`src/rtl/ov7670_config.sv`:
```
// OV7670 register configuration sequencer.
// Walks a register ROM of {sub_address, data} entries and hands each write to an
// SCCB master. Two ROM values are reserved: 16'hFFFF ends the sequence and
// 16'hFFF0 inserts a DELAY_CYCLES pause. After each write the block idles for
// GUARD_CYCLES before fetching the next entry.
// Optional feature: define OV7670_CFG_TIMEOUT_EN to add a cfg_error output and
// a watchdog that aborts the sequence when the SCCB master stops reporting phases.
module ov7670_config #(
  parameter int unsigned ROM_AW         = 8,
  parameter int unsigned DELAY_CYCLES   = 1_000_000,
  parameter int unsigned GUARD_CYCLES   = 32,
  parameter int unsigned TIMEOUT_CYCLES = 4096
) (
  input  logic              clk,
  input  logic              rst,
  input  logic              cfg_start,
  output logic [ROM_AW-1:0] rom_addr,
  input  logic [15:0]       rom_data,
  output logic              sccb_start,
  output logic [7:0]        sub_address,
  output logic [7:0]        data,
  input  logic              one_phase_done,
  output logic              cfg_busy,
  output logic              cfg_done
`ifdef OV7670_CFG_TIMEOUT_EN
  , output logic            cfg_error
`endif
);

  localparam logic [15:0] END_MARKER   = 16'hFFFF;
  localparam logic [15:0] DELAY_MARKER = 16'hFFF0;

  typedef enum logic [2:0] {
    IDLE,
    FETCH,
    DECODE,
    SEND,
    WAIT_PH,
    GUARD,
    DELAY,
    DONE
  } state_t;

  state_t      state;
  state_t      state_next;
  logic [31:0] cnt;
  logic [1:0]  phase_cnt;
  logic        last_phase;
  logic        cnt_expire;
  logic        at_last_addr;
  logic        wdog_expire;

  // Reject parameter values the counters cannot honour at elaboration time.
  if (GUARD_CYCLES < 1 || GUARD_CYCLES > 255 || TIMEOUT_CYCLES < 1) begin : g_bad_param
    $error("ov7670_config: GUARD_CYCLES must be 1..255 and TIMEOUT_CYCLES at least 1");
  end

  assign last_phase   = one_phase_done && (phase_cnt == 2'd2);
  assign cnt_expire   = (cnt <= 32'd1);
  assign at_last_addr = (rom_addr == {ROM_AW{1'b1}});

`ifdef OV7670_CFG_TIMEOUT_EN
  logic [31:0] wdog;

  // The watchdog only fires on a clock with no phase pulse; a pulse always reloads it.
  assign wdog_expire = !one_phase_done && (wdog <= 32'd1);

  // Watchdog counter and sticky error flag.
  always_ff @(posedge clk) begin
    if (rst) begin
      wdog      <= '0;
      cfg_error <= 1'b0;
    end else begin
      if (state == IDLE && cfg_start) begin
        cfg_error <= 1'b0;
      end
      if (state == SEND || (state == WAIT_PH && one_phase_done)) begin
        wdog <= TIMEOUT_CYCLES;
      end else if (state == WAIT_PH && wdog != '0) begin
        wdog <= wdog - 32'd1;
      end
      if (state == WAIT_PH && wdog_expire) begin
        cfg_error <= 1'b1;
      end
    end
  end
`else
  assign wdog_expire = 1'b0;
`endif

  // State register.
  always_ff @(posedge clk) begin
    if (rst) begin
      state <= IDLE;
    end else begin
      state <= state_next;
    end
  end

  // Next-state decision plus the purely state-decoded outputs.
  always_comb begin
    state_next = state;
    sccb_start = 1'b0;
    cfg_busy   = 1'b1;
    case (state)
      IDLE: begin
        cfg_busy = 1'b0;
        if (cfg_start) state_next = FETCH;
      end
      FETCH: state_next = DECODE;
      DECODE: begin
        if (rom_data == END_MARKER)        state_next = DONE;
        else if (rom_data == DELAY_MARKER) state_next = DELAY;
        else                               state_next = SEND;
      end
      SEND: begin
        sccb_start = 1'b1;
        state_next = WAIT_PH;
      end
      WAIT_PH: begin
        if (last_phase)       state_next = GUARD;
        else if (wdog_expire) state_next = DONE;
      end
      GUARD, DELAY: begin
        if (cnt_expire) state_next = at_last_addr ? DONE : FETCH;
      end
      DONE: begin
        cfg_busy   = 1'b0;
        state_next = IDLE;
      end
      default: state_next = IDLE;
    endcase
  end

  // Datapath: ROM address, latched write payload, phase/wait counters and done flag.
  always_ff @(posedge clk) begin
    if (rst) begin
      rom_addr    <= '0;
      sub_address <= '0;
      data        <= '0;
      cnt         <= '0;
      phase_cnt   <= '0;
      cfg_done    <= 1'b0;
    end else begin
      case (state)
        IDLE: begin
          if (cfg_start) begin
            rom_addr <= '0;
            cfg_done <= 1'b0;
          end
        end
        DECODE: begin
          if (rom_data == DELAY_MARKER) begin
            cnt <= DELAY_CYCLES;
          end else if (rom_data != END_MARKER) begin
            sub_address <= rom_data[15:8];
            data        <= rom_data[7:0];
          end
        end
        SEND: phase_cnt <= '0;
        WAIT_PH: begin
          if (last_phase) begin
            phase_cnt <= '0;
            cnt       <= GUARD_CYCLES;
          end else if (one_phase_done) begin
            phase_cnt <= phase_cnt + 2'd1;
          end
        end
        GUARD, DELAY: begin
          if (cnt_expire) begin
            cnt <= '0;
            if (!at_last_addr) rom_addr <= rom_addr + 1'b1;
          end else begin
            cnt <= cnt - 32'd1;
          end
        end
        default: ;
      endcase
      if (state != DONE && state_next == DONE) begin
        cfg_done <= 1'b1;
      end
    end
  end

endmodule

```
`config.mk`:
```
export PLATFORM = asap7
export DESIGN_NAME = ov7670_config
export DESIGN_NICKNAME = d
export VERILOG_FILES = /design/src/rtl/ov7670_config.sv
export SDC_FILE = /design/constraint.sdc
export NUM_CORES = 1
export LEC_CHECK = 0
export BUFFER_PORTS_ARGS = -buffer_cell BUFx2_ASAP7_75t_R
export CAP_MARGIN = 25
export CORE_UTILIZATION = 40
export CORNER = TC
export CTS_CLUSTER_DIAMETER = 5
export DETAILED_ROUTE_END_ITERATION = 16
export SETUP_SLACK_MARGIN = 40.0
export SLEW_MARGIN = 15
export SYNTH_ARGS = -nofsm -noshare
export SYNTH_HDL_FRONTEND = slang
export SYNTH_SLANG_ARGS = --single-unit
```
`constraint.sdc`:
```
# times in ps, capacitances in fF
create_clock -name clk -period 350 [get_ports clk]
set_clock_uncertainty 10 [all_clocks]
set_input_delay 52.5 -clock clk [delete_from_list [all_inputs] [get_ports clk]]
set_output_delay 52.5 -clock clk [all_outputs]
set_load 1 [all_outputs]
```
==> key figures, run 1 <==
Run status
  • Status: completed

Detailed routing
  • Drt initial violations: 68
  • Vias per cell: a little under 7
  • Wire length per cell: 1.865 µm
  • DR vias: a little under 4k
  • Pre-Repair DR Iteration Count: 4
  • # DRC: 0
  • Final ANT Viol Nets: 0
  • DRT Wirelength: approximately 1.1 mm

Yosys
  • Count of state elements after synthesis: between 60 and 70
  • Synth top area share: between 30% and 40%
  • Yosys cell types: 39
  • Asr flop ratio synth: 0%
  • Synth Flop Type: DFFHQNx1
  • Seq/Total Area, Yosys: 35.49%
  • Cells after Synth: about 400
  • Cell taking the most area after synthesis: DFFHQNx1
  • Synth Net Count: about 420
  • Area contributors post-synth: DFFHQNx1, AND3x1, OA21x2, NAND2x1, AND4x1
  • Mapped cell area: about 50 µm²
  • Synth Warn #: 1
  • Mean Syn Cell Area: about 0.13 µm²

CTS
  • CTS buffer count: 9
  • CTS H-Tree Depth: 3
  • CTS tree: built
  • CTS root buf: BUFx4
  • CTS Sinks: 62
  • Skew-Pair Late Insertion Delay: between 60 and 70 ps
  • CTS Buffer Depth: 2
  • Clock-pin slew on the worst setup and hold paths: ~20 ps

Critical path
  • WP buf/inv: 1
  • Cell repeated most along the worst path: AND5x2
  • CP peak stage delay: 59 ps
  • Critical path's top delay family: simple AND/OR/NAND/NOR gates
  • Crit end category: flop
  • WP data required: between 400 and 500 ps
  • Worst r2r path cells: 7
  • WS Path Type: reg2reg
  • Crit-path max FO: 6
  • Crit Reg-Reg Endpoint: cnt[26]$_SDFFE_PP0P_
  • R2R Path Start: cnt[17]$_SDFFE_PP0P_
  • Worst-path cell chain: AND5x2 -> AND4x2 -> BUFx6f -> AND5x2 -> AND4x1 -> XNOR2x2 -> AND2x4
  • Crit path max-delay cell type: DFFHQNx1
  • R2r setup slk: slightly below 40 ps
  • Worst Path Arrival: 361 ps
  • Startpoint types: flop

STA
  • Worst hold margin: 12.87 ps
  • RSZ-0062 raised after global routing: yes
  • Tightest Pin Transition: approximately 68 ps
  • Tcrit/Tclk final: 88.81%
  • FMAX: between 3 and 4 GHz
  • Setup TNS: 0 ps
  • Rel. slew slack: about four fifths
  • Setup Viol. Count Final: 0
  • Period minus WS final: about 310 ps
  • Hold Fails Final Rpt: 0
  • Slew Limit Fails: 0

Cells and area
  • Fillers: roughly 650
  • Final cell count without fillers: 572
  • Ant. Diodes: 0
  • Design area: between 60 and 70 µm²
  • Fin util: about half
  • Synth-to-layout area growth: 23.01%
  • Share of cells above drive strength 1: a little under half
  • Final #Nets: slightly above 500

Global routing
  • Pin count of the biggest net entering global routing: 28
  • Vias in the first global route: 3689
  • Total Routing Usage GR: 7.290%
  • Grt ovf: 0
  • First-pass GRT wire length: between 1.5 and 2 mm

Flow run
  • Max Cap Viol: 0

Die
  • Starting Density: 40.97%
  • # rows: slightly above 40
  • I/O Pins: 47
  • Die area: 176.5 µm²
  • Die Span Y: roughly 13 µm
  • Die Wd: about 13 µm
  • Core Box Area: approximately 120 µm²

Worst hold path
  • Worst hold stages: 2
  • Hold Path End: data[6]$_SDFFE_PP0P_
  • Hold/Removal Path Class: in2reg
  • Min-delay src: rom_data[6]

Placement
  • Placed Cells: about 540
  • Gpl congestion: around 0.55
  • DPL Wire Length: 763.3 µm
  • Port Buffers: 46
  • DP Area: slightly below 60 µm²

Pwr
  • Max VDD drop: ~15 mV
  • P per Cell Area: roughly 27000 nW/µm²
  • Static leakage: approximately 60 nW
-- stage by stage --
stage	power, mW	worst slack [ps]
after detailed placement	1.407	14.06
final	1.723	39.18
after global placement	1.402	16.37
after floorplan	1.286	29.09
after CTS	1.665	37.10
after global routing	1.783	31.78
-- sequential cells by signal, indices dropped and copies added (netlist names) --
| register | count |
|---|---|
| cfg_done | 1 |
| cnt | 32 |
| data | 8 |
| phase_cnt | 2 |
| rom_addr | 8 |
| state | 3 |
| sub_address | 8 |
-- routing by layer --
layer | part of all wire (%) | up-vias | routed length, µm | track usage (%)
M7 | 0 | - | 0 | 0
M6 | 0 | 0 | 0 | 0
M5 | 3.7 | 0 | 40 | 2.667
M4 | 7.6 | 44 | 81 | 3.289
M3 | 47 | 183 | 504 | 13.72
M2 | 41 | 2088 | 441 | 16.30
M1 | - | 1596 | - | -
-- cells in the mapped netlist (2+ instances only) --
cell / n
DFFHQNx1: 62
INVx1: 43
AND3x1: 28
NAND2x1: 25
OA21x2: 22
AND2x2: 21
AND4x1: 21
AO21x1: 19
OA211x2: 17
AOI21x1: 14
OR3x1: 13
NOR2x1: 12
XNOR2x2: 12
AND5x1: 11
BUFx2: 11
OR2x2: 9
OAI21x1: 7
AND2x4: 6
BUFx3: 5
OR4x1: 5
AND4x2: 4
AND5x2: 3
AO32x1: 3
NOR3x1: 3
AO221x1: 2
AOI211x1: 2
NOR2x2: 2
OAI22x1: 2
OR5x1: 2
-- layout make-up --
class | instances | area (µm²) | area share (%)
Clock buffer | 14 | 1.589 | 2.536
Inverter | 43 | 1.895 | 3.025
Multi-Input combinational cell | 273 | 30.34 | 48.42
Sequential cell | 62 | 18.08 | 28.85
Tap cell | 82 | 2.391 | 3.816
Timing Repair Buffer | 98 | 8.369 | 13.36
-- worst max-delay path by stage --
stage,depth (start not counted),slack (ps),endpoint,start
after floorplan,6,29,rom_addr[2]$_SDFFE_PP0P_,cnt[23]$_SDFFE_PP0P_
after global placement,6,16,cnt[14]$_SDFFE_PP0P_,cnt[16]$_SDFFE_PP0P_
after detailed placement,6,14,cnt[14]$_SDFFE_PP0P_,cnt[16]$_SDFFE_PP0P_
after CTS,8,37,cnt[28]$_SDFFE_PP0P_,cnt[15]$_SDFFE_PP0P_
after global routing,4,32,cfg_busy,state[0]$_SDFF_PP0_
final,7,39,cnt[26]$_SDFFE_PP0P_,cnt[17]$_SDFFE_PP0P_
-- repair_timing --
action,4_1_cts,5_1_grt
resized for setup,9,11
setup buffers,17,3
pin swaps,10,13
hold endpoints to repair,0,1
hold buffers,0,1
setup endpoints to repair,29,16
cloned,0,2
-- cells in the final DEF (no fill, tap or decap), types with 3 or more instances in the layout --
cell type / count
DFFHQNx1: 62
BUFx2: 50
INVx1: 42
BUFx3: 41
AND3x1: 27
NAND2x1: 25
OA21x2: 22
AND2x2: 20
AND4x1: 20
AO21x1: 18
OA211x2: 17
AOI21x1: 14
OR3x1: 13
NOR2x1: 12
XNOR2x2: 12
BUFx4: 9
OR2x2: 8
AND5x1: 8
BUFx6f: 8
AND2x4: 7
AND5x2: 7
OAI21x1: 7
AND4x2: 5
OR4x1: 5
AO32x1: 3
NOR3x1: 3
-- report_power, final --
group / internal [mW] / switching [mW] / total, mW
Sequential: 0.334 / 0.0508 / 0.384
Clock: 0.0806 / 0.0721 / 0.153
Combinational: 0.635 / 0.550 / 1.19
Total: 1.05 / 0.673 / 1.72
-- kinds of logic after synthesis --
group | Yosys count | share of synthesized area, %
xor+xnor | 13 | 4.093
buf+inv | 62 | 7.155
flops | 62 | 35.49
compound gates | 93 | 20.35
simple gates | 166 | 32.91
(Power assumes the default switching activity.)
==> run 2, diff against run 1 <==
--- a/config.mk
+++ b/config.mk
@@ -11,6 +11,7 @@
 export CORNER = TC
 export CTS_CLUSTER_DIAMETER = 5
 export DETAILED_ROUTE_END_ITERATION = 16
+export REMOVE_ABC_BUFFERS = 1
 export SETUP_SLACK_MARGIN = 40.0
 export SLEW_MARGIN = 15
 export SYNTH_ARGS = -nofsm -noshare
==> run 2 against run 1 <==
Against the previous run: utilization increased by 1.5 points; power increased by 6.5%; first-iteration DRC count increased by 8.8%; sequential share of layout area decreased by 0.82 points; final area increased by 2.9%; count of clock-buffer cells in the layout decreased by 1; clock power increased by 49%; worst setup slack got worse by 2.5 ps; flip-flop and latch count unchanged; sequential power about the same; combinational power about the same.
==> key figures, run 2 (synthesis gave the netlist of run 1 again) <==
Global routing
  • Total Routing Usage GR: 7.716% (+0.43 points)
  • First-pass GRT wire length: 1.746 mm (+5.0%)
  • Grt ovf: 0 (unchanged)
  • Vias in the first global route: 3742 (+1.4%)
  • Pin count of the biggest net entering global routing: 28 (unchanged)

Detailed routing
  • DRT Wirelength: 1.130 mm (+5.9%)
  • Pre-Repair DR Iteration Count: 4 (unchanged)
  • # DRC: 0 (unchanged)
  • Final ANT Viol Nets: 0 (unchanged)
  • Drt initial violations: 74 (+8.8%)
  • Wire length per cell: 1.932 µm (+3.6%)
  • DR vias: 4062 (+3.9%)
  • Vias per cell: 6.944 (+1.6%)

STA
  • Period minus WS final: 313.3 ps (+2.480 ps)
  • Final WS setup: 36.70 ps (-2.480 ps)
  • Tcrit/Tclk final: 89.52% (+0.71 points)
  • Setup TNS: 0 ps (unchanged)
  • Tightest Pin Transition: 88.87 ps (+20.86 ps)
  • RSZ-0062 raised after global routing: yes
  • FMAX: 3.192 GHz (-0.79%)
  • Setup Viol. Count Final: 0 (unchanged)
  • Hold Fails Final Rpt: 0 (unchanged)
  • Rel. slew slack: 72.23% (-6.5 points)
  • Slew Limit Fails: 0 (unchanged)

Pwr
  • P per Cell Area: 28440 nW/µm² (+3.4%)
  • Sequential power share: 20.9% (-1.4 points)
  • Sw Pwr: 0.6991 mW (+3.8%)
  • Static leakage: 65.09 nW (+6.3%)
  • Max VDD drop: 19.63 mV (+31%)
  • Int Pwr: 1.135 mW (+8.1%)
  • Switching portion of total power: 38.12% (-0.97 points)
  • Power share of the clock group: 12.4% (+3.5 points)
  • Power Total: 1.834 mW (+6.5%)
  • Logic pwr share: 66.7% (-2.1 points)

Cells and area
  • Max reg flops: 32 (unchanged)
  • Synth-to-layout area growth: 26.59%
  • Share of cells above drive strength 1: 46.32% (+1.2 points)
  • Most common cell after layout, fill and taps aside: DFFHQNx1
  • Largest Register: cnt
  • Fillers: 639 (-1.1%)
  • Most frequent cells in the layout: DFFHQNx1, BUFx3, BUFx2, INVx1, AND3x1
  • Final #Nets: 519 (+2.4%)
  • Ant. Diodes: 0 (unchanged)

Critical path
  • Crit-path max FO: 6 (unchanged)
  • Crit end category: flop
  • WS Path Type: reg2reg
  • Startpoint types: flop
  • WP data required: 392 ps (-8 ps)
  • Worst Path Arrival: 355 ps (-6 ps)

Worst hold path
  • Hold/Removal Path Class: in2reg

CTS
  • CTS H-Tree Depth: 3 (unchanged)
  • CTS tree: built
  • CTS buffer count: 9 (unchanged)
  • CTS root buf: BUFx4
  • Clock-pin slew on the worst setup and hold paths: 23 ps (+2 ps)
  • Skew-Pair Late Insertion Delay: 64 ps (about the same)
  • CTS Buffer Depth: 2 (unchanged)
  • CTS Sinks: 62 (unchanged)

Placement
  • Pre-CTS setup slack: 3.913 ps (-10.15 ps)
  • DPL Wire Length: 775.6 µm (+1.6%)
  • Gpl congestion: 0.5617 (+3.0%)
  • Port Buffers: 46 (unchanged)

Die
  • Core Box Area: 124.3 µm² (unchanged)
  • Die Span Y: 13.29 µm (unchanged)
  • I/O Pins: 47 (unchanged)
  • Starting Density: 40.97% (unchanged)
  • Die Wd: 13.29 µm (unchanged)
  • # rows: 41 (unchanged)
  • Die area: 176.5 µm² (unchanged)

Run status
  • Status: completed

Flow run
  • Max Cap Viol: 0 (unchanged)
-- run 2: path summary, 6_finish.rpt --
| path | start | end | slack, ps | cells after the start |
|---|---|---|---|---|
| hold reg to reg | cfg_done$_SDFFE_PP0P_ | cfg_done$_SDFFE_PP0P_ | 55 | 2 |
| hold / removal | rom_data[1] | data[1]$_SDFFE_PP0P_ | 11 | 2 |
| setup reg to reg | cnt[19]$_SDFFE_PP0P_ | cfg_done$_SDFFE_PP0P_ | 37 | 7 |
| setup / recovery | cnt[19]$_SDFFE_PP0P_ | cfg_done$_SDFFE_PP0P_ | 37 | 7 |
-- run 2: critical path, cell delays in order, from the launching register on --
cell and delay, ps:
DFFHQNx1 60, AND5x2 44, AND4x2 49, AND5x2 45
BUFx3 23, OA21x2 21, OA21x2 22, AO32x1 24
-- run 2: per-layer routing --
| layer | vias up | wire length [µm] | global-route usage [%] |
|---|---|---|---|
| M1 | 1624 | - | - |
| M2 | 2179 | 448 | 17.28 |
| M3 | 212 | 532 | 14.34 |
| M4 | 47 | 99 | 3.267 |
| M5 | 0 | 49 | 3.247 |
| M6 | 0 | 0 | 0 |
| M7 | - | 0 | 0 |
-- run 2: area by class of cell --
class | count | area (µm²) | area share (%)
Timing Repair Buffer | 109 | 9.185 | 14.24
Tap cell | 82 | 2.391 | 3.708
Inverter | 43 | 1.895 | 2.939
Multi-Input combinational cell | 274 | 30.36 | 47.07
Clock buffer | 13 | 2.435 | 3.776
Sequential cell | 62 | 18.08 | 28.04
Clock inverter | 2 | 0.1458 | 0.2261
-- run 2: power groups by stage --
stage               registers (mW)  clock network [mW]  logic [mW]
floorplan                    0.409                   0       0.813
global placement             0.394                   0        1.01
detailed placement           0.393                   0        1.01
CTS                          0.383               0.231        1.14
global route                 0.387               0.238        1.27
finish                       0.383               0.228        1.22
-- run 2: repair_timing --
action,4_1_cts,5_1_grt
endpoints found under the hold margin,1,0
pin swaps,5,8
gates resized for setup,9,9
endpoints found under the setup margin,38,18
gates cloned,1,1
setup buffers,17,13
hold buffers,1,0
-- run 2: metrics by stage --
step / instances / instance area (µm²) / util [%] / hold WS [ps]
floorplan: 377 / 49.18 / - / 37.21
finish: 585 / 64.49 / 51.86 / 10.85
CTS: 571 / 62.74 / 50.46 / 8.297
global placement: 537 / 57.72 / 46.42 / 54.94
global route: 585 / 64.49 / 51.86 / 5.637
detailed placement: 537 / 57.72 / 46.42 / 55.43
